This run uses the IHP SG13G2 PDK with a modified .lib file. The gates' delay, capacitance and power values were changed, so the results differ from those of the original IHP SG13G2. The other PDK files (.lef, .gds, wire RC) are unchanged.

[config.mk]
export PLATFORM = ihp-sg13g2
export DESIGN_NAME = vending_controller
export DESIGN_NICKNAME = d
export VERILOG_FILES = /design/src/rtl/vending_controller.sv
export SDC_FILE = /design/constraint.sdc
export NUM_CORES = 1
export LEC_CHECK = 0
export ABC_AREA = 0
export BUFFER_PORTS_ARGS = -buffer_cell sg13g2_buf_4
export CAP_MARGIN = 20
export CORE_ASPECT_RATIO = 0.5
export CORE_UTILIZATION = 35
export DETAILED_ROUTE_END_ITERATION = 12
export HOLD_SLACK_MARGIN = 0.15
export LIB_FILES = /design/modified/sg13g2_stdcell_typ_1p20V_25C.lib
export SLEW_MARGIN = 20
export SYNTH_ARGS = -nofsm -noshare
export SYNTH_HDL_FRONTEND = slang
export SYNTH_SLANG_ARGS = --single-unit
[constraint.sdc]
create_clock -name clk -period 2.08 [get_ports clk]
set_input_delay 0.104 -clock clk [delete_from_list [all_inputs] [get_ports clk]]
set_output_delay 0.104 -clock clk [all_outputs]
set_load 0.005 [all_outputs]
[src/rtl/vending_controller.sv]
// Multi-item coin vending controller: credit accumulation, per-item pricing and coin-by-coin change payout.
// Optional per-item stock counting is enabled by defining VENDING_STOCK_COUNT_EN.
module vending_controller #(
  parameter int NUM_ITEMS  = 4,
  parameter int SEL_W      = 2,
  parameter int CREDIT_W   = 8,
  parameter int CREDIT_MAX = 100,
  parameter int COIN0_VAL  = 5,
  parameter int COIN1_VAL  = 10,
  parameter int COIN2_VAL  = 20,
  parameter logic [NUM_ITEMS*CREDIT_W-1:0] PRICE_LIST = {8'd30, 8'd25, 8'd20, 8'd15},
  parameter int STOCK_W    = 4,
  parameter int STOCK_INIT = 10
) (
  input  logic                 clk,
  input  logic                 rst,
  input  logic [2:0]           coin_in,
  input  logic                 sel_valid,
  input  logic [SEL_W-1:0]     sel_item,
  input  logic                 cancel,
  input  logic                 chg_ack,
  input  logic                 restock,
  output logic [CREDIT_W-1:0]  credit,
  output logic                 vend,
  output logic [SEL_W-1:0]     vend_item,
  output logic                 deny,
  output logic                 coin_reject,
  output logic [2:0]           chg_coin,
  output logic                 busy,
  output logic [NUM_ITEMS-1:0] sold_out
);

  typedef enum logic [1:0] {
    S_IDLE,
    S_CREDIT,
    S_CHANGE
  } state_t;

  localparam logic [CREDIT_W-1:0] C0   = CREDIT_W'(COIN0_VAL);
  localparam logic [CREDIT_W-1:0] C1   = CREDIT_W'(COIN1_VAL);
  localparam logic [CREDIT_W-1:0] C2   = CREDIT_W'(COIN2_VAL);
  localparam logic [CREDIT_W:0]   CMAX = (CREDIT_W+1)'(CREDIT_MAX);

  state_t               state, state_nx;
  logic [CREDIT_W-1:0]  credit_nx;
  logic                 vend_nx, deny_nx, coin_reject_nx;
  logic [SEL_W-1:0]     vend_item_nx;
  logic [2:0]           chg_coin_nx;
  logic [NUM_ITEMS-1:0] dec_item;
  logic                 reload;

  logic                 coin_legal;
  logic [CREDIT_W:0]    coin_sum;
  logic                 sel_in_range;
  logic [SEL_W-1:0]     sel_idx;
  logic [CREDIT_W-1:0]  price;
  logic                 item_sold_out;

  function automatic logic [CREDIT_W-1:0] coin_value(input logic [2:0] c);
    case (c)
      3'b001:  return C0;
      3'b010:  return C1;
      3'b100:  return C2;
      default: return '0;
    endcase
  endfunction

  // Greedy choice: the largest single coin that does not exceed the remaining credit.
  function automatic logic [2:0] largest_coin(input logic [CREDIT_W-1:0] c);
    if (c >= C2)      return 3'b100;
    else if (c >= C1) return 3'b010;
    else if (c >= C0) return 3'b001;
    else              return 3'b000;
  endfunction

  assign coin_legal    = $onehot(coin_in);
  assign coin_sum      = {1'b0, credit} + {1'b0, coin_value(coin_in)};
  assign sel_in_range  = 32'(sel_item) < NUM_ITEMS;
  assign sel_idx       = sel_in_range ? sel_item : '0;
  assign price         = PRICE_LIST[32'(sel_idx)*CREDIT_W +: CREDIT_W];
  assign item_sold_out = sold_out[sel_idx];

  // NOTE: every variable gets a default before the case so no path leaves one unassigned (no latch).
  always_comb begin
    state_nx       = state;
    credit_nx      = credit;
    vend_nx        = 1'b0;
    vend_item_nx   = '0;
    deny_nx        = 1'b0;
    coin_reject_nx = 1'b0;
    chg_coin_nx    = chg_coin;
    dec_item       = '0;
    reload         = 1'b0;

    case (state)
      S_IDLE, S_CREDIT: begin
        chg_coin_nx = '0;
        reload      = restock;
        if (coin_in != 3'b000 && (cancel || sel_valid || !coin_legal || coin_sum > CMAX))
          coin_reject_nx = 1'b1;

        // cancel owns the cycle even with zero credit, so a simultaneous request is dropped.
        if (cancel) begin
          if (credit != '0) begin
            state_nx    = S_CHANGE;
            chg_coin_nx = largest_coin(credit);
          end
        end else if (sel_valid) begin
          if (!sel_in_range || credit < price || item_sold_out) begin
            deny_nx = 1'b1;
          end else begin
            vend_nx           = 1'b1;
            vend_item_nx      = sel_item;
            credit_nx         = credit - price;
            dec_item[sel_idx] = 1'b1;
            if (credit_nx != '0) begin
              state_nx    = S_CHANGE;
              chg_coin_nx = largest_coin(credit_nx);
            end else begin
              state_nx = S_IDLE;
            end
          end
        end else if (coin_in != 3'b000 && !coin_reject_nx) begin
          credit_nx = coin_sum[CREDIT_W-1:0];
          state_nx  = S_CREDIT;
        end
      end

      S_CHANGE: begin
        coin_reject_nx = (coin_in != 3'b000);
        if (chg_coin == 3'b000) begin
          // Entered with a residual smaller than any coin: forfeit it.
          credit_nx = '0;
          state_nx  = S_IDLE;
        end else if (chg_ack) begin
          credit_nx   = credit - coin_value(chg_coin);
          chg_coin_nx = largest_coin(credit_nx);
          if (chg_coin_nx == 3'b000) begin
            credit_nx = '0;
            state_nx  = S_IDLE;
          end
        end
      end

      default: begin
        state_nx    = S_IDLE;
        credit_nx   = '0;
        chg_coin_nx = '0;
      end
    endcase
  end

  // NOTE: sequential state uses non-blocking assignments so all registers update from pre-edge values.
  always_ff @(posedge clk) begin
    if (rst) begin
      state       <= S_IDLE;
      credit      <= '0;
      vend        <= 1'b0;
      vend_item   <= '0;
      deny        <= 1'b0;
      coin_reject <= 1'b0;
      chg_coin    <= '0;
      busy        <= 1'b0;
    end else begin
      state       <= state_nx;
      credit      <= credit_nx;
      vend        <= vend_nx;
      vend_item   <= vend_item_nx;
      deny        <= deny_nx;
      coin_reject <= coin_reject_nx;
      chg_coin    <= chg_coin_nx;
      busy        <= (state_nx == S_CHANGE);
    end
  end

`ifdef VENDING_STOCK_COUNT_EN
  logic [STOCK_W-1:0] stock [NUM_ITEMS];

  // NOTE: the stock array is reset because its reload value is architectural state, not scratch storage.
  always_ff @(posedge clk) begin
    for (int k = 0; k < NUM_ITEMS; k++) begin
      if (rst || reload)
        stock[k] <= STOCK_W'(STOCK_INIT);
      else if (dec_item[k] && stock[k] != '0)
        stock[k] <= stock[k] - 1'b1;
    end
  end

  always_comb begin
    sold_out = '0;
    for (int k = 0; k < NUM_ITEMS; k++)
      sold_out[k] = (stock[k] == '0);
  end
`else
  logic unused_stock;

  assign sold_out     = '0;
  assign unused_stock = ^{reload, dec_item, STOCK_W[0], STOCK_INIT[0]};
`endif

endmodule

[ihp-sg13g2_excerpts/config.mk]
# From ihp-sg13g2/config.mk (excerpt)
# The design's config.mk overrides what is set with ?=.
export DONT_USE_CELLS += \
sg13g2_lgcp_1 \
sg13g2_sighold \
sg13g2_slgcp_1 \
sg13g2_dfrbp_2
export MIN_ROUTING_LAYER    ?= Metal2
export MAX_ROUTING_LAYER    ?= Metal5
[ihp-sg13g2_excerpts/tech.lef]
# From ihp-sg13g2/lef/sg13g2_tech.lef (excerpt)
LAYER Metal1
  TYPE ROUTING ;
  DIRECTION HORIZONTAL ;
  PITCH 0.42 ;
  WIDTH 0.16 ;
END Metal1
LAYER Metal2
  TYPE ROUTING ;
  DIRECTION VERTICAL ;
  PITCH 0.48 ;
  WIDTH 0.20 ;
END Metal2
LAYER Metal3
  TYPE ROUTING ;
  DIRECTION HORIZONTAL ;
  PITCH 0.42 ;
  WIDTH 0.20 ;
END Metal3
LAYER Metal4
  TYPE ROUTING ;
  DIRECTION VERTICAL ;
  PITCH 0.48 ;
  WIDTH 0.20 ;
END Metal4
LAYER Metal5
  TYPE ROUTING ;
  DIRECTION HORIZONTAL ;
  PITCH 0.42 ;
  WIDTH 0.20 ;
END Metal5
# From ihp-sg13g2/lef/sg13g2_stdcell.lef (excerpt)
SITE CoreSite
  CLASS CORE ;
  SIZE 0.48 BY 3.78 ;
END CoreSite
[ihp-sg13g2_excerpts/setRC.tcl]
# From ihp-sg13g2/setRC.tcl (excerpt)
# kohm/um and pF/um, for estimates until the routed wires are extracted.
set_layer_rc -layer Metal2 -resistance 2.53519E-03 -capacitance 1.69121E-04
set_layer_rc -layer Metal3 -resistance 1.54329E-03 -capacitance 1.82832E-04
set_layer_rc -layer Metal4 -resistance 6.31424E-04 -capacitance 1.66454E-04
set_layer_rc -layer Metal5 -resistance 6.84051E-04 -capacitance 8.57431E-05
set_wire_rc -signal -resistance 2.07259E-03 -capacitance 1.73072E-04
set_wire_rc -clock -resistance 2.48603E-03 -capacitance 1.44812E-04
[ihp-sg13g2_excerpts/modified/cells.lib]
/* modified .lib: these are not the original PDK's values */
/* Excerpt of the modified library that the flow read. Cells: for some kinds of gate, the type with
   the most total area after synthesis. Some cells of the worst setup path after layout are
   included. Some of that path's arcs have their delay table, with only the index points near the
   path's slews and loads. Further tables are examples, with their first few index points only.
   Other cells, attributes and tables are omitted. */
/* /design/modified/sg13g2_stdcell_typ_1p20V_25C.lib (modified) */
library (sg13g2_stdcell_typ_1p20V_25C) {
  delay_model : table_lookup;
  capacitive_load_unit (1,pf);
  leakage_power_unit : "1pW";
  time_unit : "1ns";
  voltage_unit : "1V";
  nom_voltage : 1.2;
  power_lut_template (POWER_7x7ds1) {
    variable_1 : input_transition_time;
    variable_2 : total_output_net_capacitance;
  }
  lu_table_template (TIMING_DELAY_7x7ds1) {
    variable_1 : input_net_transition;
    variable_2 : total_output_net_capacitance;
  }
  power_lut_template (passive_POWER_7x1ds1) {
    variable_1 : input_transition_time;
  }
  cell (sg13g2_a21oi_1) {
    area : 9.072;
    cell_leakage_power : 196.9;
    pin (Y) {
      direction : "output";
      function : "!((A1*A2)+B1)";
      timing () {
        related_pin : "A2";
        timing_sense : negative_unate;
        timing_type : combinational;
        cell_rise (TIMING_DELAY_7x7ds1) {
          index_1 ("0.0186, 0.0966, 0.174");
          index_2 ("0.001, 0.0234");
          values ( \
            "0.0489015, 0.165941", \
            "0.0739808, 0.195477", \
            "0.089121, 0.220254" \
          );
        }
      }
    }
    pin (A1) {
      direction : "input";
      capacitance : 0.00319476;
      rise_capacitance : 0.00316508;
      fall_capacitance : 0.00322444;
    }
    pin (A2) {
      direction : "input";
      capacitance : 0.00323246;
      rise_capacitance : 0.00328157;
      fall_capacitance : 0.00318335;
    }
    pin (B1) {
      direction : "input";
      capacitance : 0.00305099;
      rise_capacitance : 0.00312573;
      fall_capacitance : 0.00297626;
    }
  }
  cell (sg13g2_and2_1) {
    area : 9.072;
    cell_leakage_power : 353.658;
    pin (X) {
      direction : "output";
      function : "(A*B)";
      timing () {
        related_pin : "B";
        timing_sense : positive_unate;
        timing_type : combinational;
        cell_fall (TIMING_DELAY_7x7ds1) {
          index_1 ("0.0186, 0.0966, 0.174");
          index_2 ("0.001, 0.0234");
          values ( \
            "0.0479269, 0.0920127", \
            "0.0759454, 0.120913", \
            "0.0942724, 0.140292" \
          );
        }
      }
    }
    pin (A) {
      direction : "input";
      capacitance : 0.00284767;
      rise_capacitance : 0.00284969;
      fall_capacitance : 0.00284563;
    }
    pin (B) {
      direction : "input";
      capacitance : 0.00284045;
      rise_capacitance : 0.00290024;
      fall_capacitance : 0.00278067;
    }
  }
  cell (sg13g2_buf_1) {
    area : 7.2576;
    cell_leakage_power : 273.586;
    pin (X) {
      direction : "output";
      function : "A";
    }
    pin (A) {
      direction : "input";
      capacitance : 0.00298767;
      rise_capacitance : 0.0030264;
      fall_capacitance : 0.00294895;
    }
  }
  cell (sg13g2_dfrbpq_1) {
    area : 48.9888;
    cell_leakage_power : 740.248;
    pin (Q) {
      direction : "output";
      function : "IQ";
      timing () {
        related_pin : "CLK";
        timing_sense : non_unate;
        timing_type : rising_edge;
        cell_rise (TIMING_DELAY_7x7ds1) {
          index_1 ("0.0186, 0.0966");
          index_2 ("0.001, 0.0234");
          values ( \
            "0.12036, 0.170598", \
            "0.14929, 0.199971" \
          );
        }
      }
    }
    pin (CLK) {
      direction : "input";
      capacitance : 0.00293586;
      rise_capacitance : 0.00314751;
      fall_capacitance : 0.00268893;
      internal_power () {
        rise_power (passive_POWER_7x1ds1) {
          index_1 ("0.0186, 0.0966");
          values ( \
            "0.00773276, 0.00746235" \
          );
        }
      }
    }
    pin (D) {
      direction : "input";
      capacitance : 0.0015048;
      rise_capacitance : 0.0014941;
      fall_capacitance : 0.0015155;
    }
    pin (RESET_B) {
      direction : "input";
      capacitance : 0.00539186;
      rise_capacitance : 0.00540239;
      fall_capacitance : 0.00538308;
    }
    ff (IQ,IQN) {
      clear : "RESET_B'";
      clocked_on : "CLK";
      next_state : "D";
    }
  }
  cell (sg13g2_dlygate4sd3_1) {
    area : 16.3296;
    pin (X) {
      direction : "output";
      function : "A";
      timing () {
        related_pin : "A";
        timing_sense : positive_unate;
        timing_type : combinational;
        cell_fall (TIMING_DELAY_7x7ds1) {
          index_1 ("0.0186, 0.0966, 0.174");
          index_2 ("0.001, 0.0234");
          values ( \
            "0.330216, 0.402088", \
            "0.369909, 0.441759", \
            "0.403161, 0.475069" \
          );
        }
      }
    }
    pin (A) {
      direction : "input";
      capacitance : 0.00198231;
      rise_capacitance : 0.00195777;
      fall_capacitance : 0.00200686;
    }
  }
  cell (sg13g2_inv_1) {
    area : 5.4432;
    cell_leakage_power : 93.2447;
    pin (Y) {
      direction : "output";
      function : "!(A)";
      timing () {
        related_pin : "A";
        timing_sense : negative_unate;
        timing_type : combinational;
        cell_rise (TIMING_DELAY_7x7ds1) {
          index_1 ("0.0186, 0.0966, 0.174");
          index_2 ("0.001, 0.0234");
          values ( \
            "0.0148066, 0.0611258", \
            "0.02868, 0.0917129", \
            "0.0356107, 0.115942" \
          );
        }
      }
    }
    pin (A) {
      direction : "input";
      capacitance : 0.00301082;
      rise_capacitance : 0.00306516;
      fall_capacitance : 0.0029565;
    }
  }
  cell (sg13g2_mux2_2) {
    area : 19.9584;
    cell_leakage_power : 457.752;
    pin (X) {
      direction : "output";
      function : "(!S*A0)+(S*A1)";
      timing () {
        related_pin : "A0";
        timing_sense : positive_unate;
        timing_type : combinational;
        cell_rise (TIMING_DELAY_7x7ds1) {
          index_1 ("0.0186, 0.0966, 0.174");
          index_2 ("0.001, 0.0468");
          values ( \
            "0.0603076, 0.112401", \
            "0.0855516, 0.137944", \
            "0.103891, 0.157384" \
          );
        }
      }
    }
    pin (A0) {
      direction : "input";
      capacitance : 0.00329878;
      rise_capacitance : 0.00334574;
      fall_capacitance : 0.00325179;
    }
    pin (A1) {
      direction : "input";
      capacitance : 0.00342157;
      rise_capacitance : 0.00346871;
      fall_capacitance : 0.00337444;
    }
    pin (S) {
      direction : "input";
      capacitance : 0.00600019;
      rise_capacitance : 0.00605543;
      fall_capacitance : 0.00594494;
    }
  }
  cell (sg13g2_nand2_1) {
    area : 7.2576;
    cell_leakage_power : 179.553;
    pin (Y) {
      direction : "output";
      function : "!(A*B)";
    }
    pin (A) {
      direction : "input";
      capacitance : 0.00383829;
      rise_capacitance : 0.00389376;
      fall_capacitance : 0.00378281;
    }
    pin (B) {
      direction : "input";
      capacitance : 0.0039609;
      rise_capacitance : 0.00411772;
      fall_capacitance : 0.00380407;
    }
  }
  cell (sg13g2_nand3_1) {
    area : 9.072;
    pin (Y) {
      direction : "output";
      function : "!(A*B*C)";
      timing () {
        related_pin : "B";
        timing_sense : negative_unate;
        timing_type : combinational;
        cell_fall (TIMING_DELAY_7x7ds1) {
          index_1 ("0.0966, 0.174");
          index_2 ("0.001, 0.0234, 0.039");
          values ( \
            "0.0951611, 0.267678, 0.379842", \
            "0.115724, 0.305533, 0.419656" \
          );
        }
      }
    }
    pin (A) {
      direction : "input";
      capacitance : 0.00383009;
      rise_capacitance : 0.00387793;
      fall_capacitance : 0.00378225;
    }
    pin (B) {
      direction : "input";
      capacitance : 0.00400262;
      rise_capacitance : 0.00414283;
      fall_capacitance : 0.00386241;
    }
    pin (C) {
      direction : "input";
      capacitance : 0.0039623;
      rise_capacitance : 0.00412333;
      fall_capacitance : 0.00380126;
    }
  }
  cell (sg13g2_nor2_1) {
    area : 7.2576;
    cell_leakage_power : 195.699;
    pin (Y) {
      direction : "output";
      function : "!(A+B)";
      timing () {
        related_pin : "B";
        timing_sense : negative_unate;
        timing_type : combinational;
        cell_rise (TIMING_DELAY_7x7ds1) {
          index_1 ("0.0186, 0.0966");
          index_2 ("0.001, 0.0234, 0.039");
          values ( \
            "0.0425324, 0.201461, 0.309572", \
            "0.069982, 0.243826, 0.352057" \
          );
        }
      }
      internal_power () {
        related_pin : "B";
        rise_power (POWER_7x7ds1) {
          index_1 ("0.0186, 0.0966");
          index_2 ("0.001, 0.0234");
          values ( \
            "0.00161027, 0.00191146", \
            "0.00155014, 0.00172886" \
          );
        }
      }
    }
    pin (A) {
      direction : "input";
      capacitance : 0.0035576;
      rise_capacitance : 0.00352425;
      fall_capacitance : 0.00359094;
    }
    pin (B) {
      direction : "input";
      capacitance : 0.0034153;
      rise_capacitance : 0.00350154;
      fall_capacitance : 0.00332905;
    }
  }
  cell (sg13g2_o21ai_1) {
    area : 9.072;
    cell_leakage_power : 278.608;
    pin (Y) {
      direction : "output";
      function : "!((A1+A2)*B1)";
      timing () {
        related_pin : "A1";
        timing_sense : negative_unate;
        timing_type : combinational;
        cell_fall (TIMING_DELAY_7x7ds1) {
          index_1 ("0.0186, 0.0966");
          index_2 ("0.001, 0.0234");
          values ( \
            "0.0491233, 0.149867", \
            "0.0776049, 0.187148" \
          );
        }
      }
      timing () {
        related_pin : "A2";
        timing_sense : negative_unate;
        timing_type : combinational;
        cell_fall (TIMING_DELAY_7x7ds1) {
          index_1 ("0.0966, 0.174, 0.3294");
          index_2 ("0.001, 0.0234");
          values ( \
            "0.0663195, 0.178865", \
            "0.0797876, 0.209511", \
            "0.0957199, 0.258862" \
          );
        }
      }
      internal_power () {
        related_pin : "B1";
        rise_power (POWER_7x7ds1) {
          index_1 ("0.0186, 0.0966");
          index_2 ("0.001, 0.0234");
          values ( \
            "0.00131187, 0.00170969", \
            "0.00119306, 0.00152686" \
          );
        }
      }
    }
    pin (A1) {
      direction : "input";
      capacitance : 0.00330412;
      rise_capacitance : 0.0033949;
      fall_capacitance : 0.00321334;
    }
    pin (A2) {
      direction : "input";
      capacitance : 0.00327379;
      rise_capacitance : 0.00345699;
      fall_capacitance : 0.00309059;
    }
    pin (B1) {
      direction : "input";
      capacitance : 0.00314544;
      rise_capacitance : 0.00323363;
      fall_capacitance : 0.00305725;
    }
  }
  cell (sg13g2_or2_1) {
    area : 9.072;
    cell_leakage_power : 222.896;
    pin (X) {
      direction : "output";
      function : "(A+B)";
      timing () {
        related_pin : "A";
        timing_sense : positive_unate;
        timing_type : combinational;
        cell_rise (TIMING_DELAY_7x7ds1) {
          index_1 ("0.0186, 0.0966, 0.174");
          index_2 ("0.001, 0.0234, 0.039");
          values ( \
            "0.0417114, 0.0905323, 0.122673", \
            "0.0692125, 0.118421, 0.1506", \
            "0.0869478, 0.136799, 0.168949" \
          );
        }
      }
    }
    pin (A) {
      direction : "input";
      capacitance : 0.00269094;
      rise_capacitance : 0.00268064;
      fall_capacitance : 0.00270123;
    }
    pin (B) {
      direction : "input";
      capacitance : 0.00250386;
      rise_capacitance : 0.00256037;
      fall_capacitance : 0.00244734;
    }
  }
  cell (sg13g2_tiehi) {
    area : 7.2576;
    cell_leakage_power : 89.4218;
    pin (L_HI) {
      direction : "output";
      function : "1";
    }
  }
  cell (sg13g2_xnor2_1) {
    area : 14.5152;
    cell_leakage_power : 290.203;
    pin (Y) {
      direction : "output";
      function : "!(A^B)";
      timing () {
        related_pin : "A";
        timing_sense : non_unate;
        timing_type : combinational;
        cell_rise (TIMING_DELAY_7x7ds1) {
          index_1 ("0.0186, 0.0966");
          index_2 ("0.001, 0.0234, 0.039");
          values ( \
            "0.0679951, 0.233019, 0.345434", \
            "0.102422, 0.273229, 0.386099" \
          );
        }
      }
    }
    pin (A) {
      direction : "input";
      capacitance : 0.00573423;
      rise_capacitance : 0.00576808;
      fall_capacitance : 0.00570037;
    }
    pin (B) {
      direction : "input";
      capacitance : 0.00519008;
      rise_capacitance : 0.0052118;
      fall_capacitance : 0.00516835;
    }
  }
}
The following results are with the modified .lib, not the original.
## The excerpt's cells in the synthesized netlist

Instances and area:

| cell | number | area of all instances (µm²) |
|---|---|---|
| dfrbpq_1 | 18 | 881.8 |
| o21ai_1 | 54 | 489.9 |
| nor2_1 | 50 | 362.9 |
| a21oi_1 | 37 | 335.7 |
| nand2_1 | 32 | 232.2 |
| xnor2_1 | 13 | 188.7 |
| and2_1 | 18 | 163.3 |
| buf_1 | 22 | 159.7 |
| nand3_1 | 11 | 99.8 |
| inv_1 | 12 | 65.3 |
| or2_1 | 7 | 63.5 |
| mux2_2 | 3 | 59.9 |
| tiehi | 1 | 7.3 |
| other types (24) | 134 | 1574.4 |
| all cells | 412 | 4684.3 |

## Cell delays on the worst setup path of the routed design

Loads are pin plus wire capacitance. Wire resistance can move a delay away from a plain table lookup.

- Path type: in2reg
- Input arrival: 0.1040 ns

Arcs:

| cell | timing arc | edge in and out | wire delay to the input (ns) | slew at the input (ns) | fanout | output load (pF) | cell delay (ns) | arrival at the output (ns) |
|---|---|---|---|---|---|---|---|---|
| dlygate4sd3_1 | A->X | fall->fall | 0.0000 | 0.0001 | 1 | 0.0066 | 0.3387 | 0.4427 |
| buf_4 | A->X | fall->fall | 0.0001 | 0.0430 | 8 | 0.0350 | 0.0895 | 0.5324 |
| nor2_1 | B->Y | fall->rise | 0.0008 | 0.0374 | 4 | 0.0251 | 0.2234 | 0.7566 |
| o21ai_1 | A2->Y | rise->fall | 0.0004 | 0.2616 | 1 | 0.0046 | 0.1124 | 0.8694 |
| a221oi_1 | B2->Y | fall->rise | 0.0000 | 0.0691 | 1 | 0.0048 | 0.1424 | 1.0118 |
| buf_2 | A->X | rise->rise | 0.0000 | 0.1145 | 3 | 0.0244 | 0.1244 | 1.1363 |
| buf_1 | A->X | rise->rise | 0.0006 | 0.0566 | 2 | 0.0102 | 0.0854 | 1.2223 |
| o21ai_1 | A1->Y | rise->fall | 0.0001 | 0.0465 | 2 | 0.0085 | 0.0940 | 1.3164 |
| and2_1 | B->X | fall->fall | 0.0001 | 0.0783 | 2 | 0.0076 | 0.0826 | 1.3990 |
| a221oi_1 | B1->Y | fall->rise | 0.0000 | 0.0270 | 2 | 0.0105 | 0.1635 | 1.5626 |
| buf_1 | A->X | rise->rise | 0.0001 | 0.1771 | 5 | 0.0312 | 0.1774 | 1.7401 |
| nand3_1 | B->Y | rise->fall | 0.0007 | 0.1229 | 1 | 0.0052 | 0.1353 | 1.8762 |
| a21oi_1 | A2->Y | fall->rise | 0.0000 | 0.0913 | 1 | 0.0035 | 0.0856 | 1.9618 |

- Arrival time: 1.9618 ns
- Required time: 2.1188 ns
- Path slack: 0.1569 ns

The following results are with the modified .lib, not the original.
==> results.txt <==
vias: 3016
minimum clock period: 1.92 ns
synth cell count leaders: o21ai_1, nor2_1, a21oi_1, nand2_1, buf_1
DR DRC count: 0
worst endpoint data arrival time: 1.96 ns
Yosys cell types: 37
Simple-Gate Fraction of Synth Area: 0.352
Hold Crit Start: cancel
Mapped Cells: 412
core area: 13000 um^2
post-cts sizing count: 0
Final Max Slew Viols: 0
antenna violations before repair: 0
Setup CP Type: in2reg
Antenna Violating Nets Remaining: 0
CTS tree: done
DRT iter0 DRCs: 174
CP Capture Type: register
max-fanout violation count: 0
CTS Sinks: 18
maximum fanout along the worst path: 8
P&R area growth vs syn: 12.7%
Slew headroom: 0.842
Setup Skew: 0.00354 ns
startpoint types: input port
P per Cell Area: 397 nW/um^2
first-pass GRT wire length: 18.1 mm
pin count of the biggest net entering global routing: 9
Worst Hold Class: in2reg
Final setup viols: 0
Leak Pwr: 794 nW
Total Wirelength: 11.2 mm
final net count: 485
Ys Warns: 1
Setup TNS Final: 0 ns
clk buf depth: 2
tapcell count: 0
Hold Path Stages: 3
placer congestion estimate: 0.489
# diodes: 0
Final Cycle Share: 0.925
TritonCTS Buffers: 5
worst hold slack: 0.231 ns
total gr overflow: 0
Slew @ Worst Pin: 0.397 ns
Synth area leaders: dfrbpq_1, o21ai_1, nor2_1, a21oi_1, nand2_1
final hold violation count: 0
largest area contributor in the netlist: dfrbpq_1
Via density: 6.36
Seq/Total Area, Yosys: 0.188
top cell type's share of synthesized area: 0.188
wire length on Metal3: 5.73 mm
compound-gate portion of the synthesized area: 0.280
reg2reg path depth: 11
syn_area_per_cell: 11.4 um^2
DP HPWL: 9.12 mm
proportion of synthesized area in mux cells: 0.0244
fmax: 520 MHz
largest family of logic cells by synthesized area: simple AND/OR/NAND/NOR gates
Die ar.: 23200 um^2
WL/cell: 23.7 um
Root Buffer: buf_8
number of global-route vias before repair: 3026
maxcap violations: 0
share of cells above drive strength 1: 0.0970
outcome: finished, final reports clean
Primary FF master, synth: dfrbpq_1
DIE HEIGHT: 117 um
WL Metal2: 5.12 mm
clk slew on worst S/H paths: 0.03 ns
Worst Path Required: 2.12 ns
H-tree depth: 2
FF-to-FF setup slack: 0.21 ns
total chip power: 2.10 mW
first-pass detailed-route iteration total: 4
worst reg2reg startpoint: credit[0]
RSZ-0062 raised after global routing: false
VDD IR max: 11.1 mV
I/O pins: 32
Hold EP: deny
die width: 199 um
Starting Density: 0.362
routed wl Metal4: 382 um
xor and xnor area share after synthesis: 0.0434
Seq cells post-synth: 18
FF-to-FF End: chg_coin[1]
# rows: 21
Port-buffer cells: 26
Mapped Area: 4680 um^2
count leader, synth: o21ai_1
worst skew pair latency: 0.14 ns
GRT Util Overall: 0.0656
## metrics by stage
step / instances / cell area, um^2 / worst slack [ns] / utilization
CTS: 472 / 5260 / 0.0927 / 0.406
global route: 474 / 5280 / 0.0166 / 0.407
floorplan: 432 / 4830 / 0.557 / -
finish: 474 / 5280 / 0.157 / 0.407
global placement: 462 / 5080 / 0.246 / 0.392
detailed placement: 462 / 5080 / 0.213 / 0.392
## worst max-delay path, cell delays in order
cell and delay, ns:
dlygate4sd3_1 0.34, buf_4 0.09, nor2_1 0.22, o21ai_1 0.11, a221oi_1 0.14, buf_2 0.12, buf_1 0.09, o21ai_1 0.09
and2_1 0.08, a221oi_1 0.16, buf_1 0.18, nand3_1 0.14, a21oi_1 0.09
## kinds of logic (layout without fill, tap and decap cells)
family                    Yosys count  count (layout)
other                               2              22
buffers and inverters              52              94
AOI/OAI and AO/OA                 129             129
xor gates and xnor gates           14              14
muxes                               6               6
DFF                                18              18
and+or+nand+nor                   191             191
## cells in the final DEF (no fill, tap or decap), drive strengths merged
cell type and n:
a21o 10, a21oi 39, a221oi 13, a22oi 13
and2 18, and3 3, and4 2, buf 72
dfrbpq 18, dlygate4sd3 3, inv 19, mux2 6
nand2 33, nand2b 20, nand3 11, nand3b 2
nand4 2, nor2 51, nor2b 12, nor3 19
nor4 9, o21ai 54, or2 7, or3 2
tiehi 18, tielo 4, xnor2 13, xor2 1
## sequential cells by signal, indices dropped and copies added (netlist names)
signal	count
coin_reject	1
vend_item	2
state	1
credit	8
chg_coin	3
busy	1
deny	1
vend	1
## metal layers
| layer | track usage | share of wire | up-vias |
|---|---|---|---|
| Metal2 | 0.146 | 0.46 | 1384 |
| Metal5 | 0 | 0 | - |
| Metal4 | 0 | 0.034 | 0 |
| Metal1 | - | - | 1551 |
| Metal3 | 0.119 | 0.51 | 81 |
## worst max path at each step
stage,cells after the start,end,slack (ns),startpoint
final,13,credit[0],0.16,sel_item[1]
after global routing,13,credit[2],0.02,sel_item[1]
after CTS,11,busy,0.09,sel_item[1]
after detailed placement,12,credit[2],0.21,coin_in[0]
after global placement,12,credit[2],0.25,coin_in[0]
after floorplan,12,credit[0],0.56,credit[2]
## report_power, final
group | internal [mW] | switching, mW | total, mW
Combinational | 0.453 | 0.898 | 1.35
Sequential | 0.409 | 0.0698 | 0.479
Clock | 0.145 | 0.120 | 0.266
Total | 1.01 | 1.09 | 2.10
## what timing repair did
| item | in CTS | in global routing |
|---|---|---|
| hold buffers | 3 | 0 |
| hold endpoints to repair | 3 | 0 |
| setup buffers | 0 | 2 |
| setup endpoints to repair | 0 | 6 |
## layout make-up
type / count / area, um^2
Clock buffer: 5 / 118
Clock inverter: 2 / 10.9
Fill cell: 895 / 7680
Inverter: 17 / 102
Multi-Input combinational cell: 340 / 3280
Sequential cell: 18 / 882
Tie cell: 22 / 160
Timing Repair Buffer: 70 / 728
Note: power is estimated with default switching activity, not from simulation.
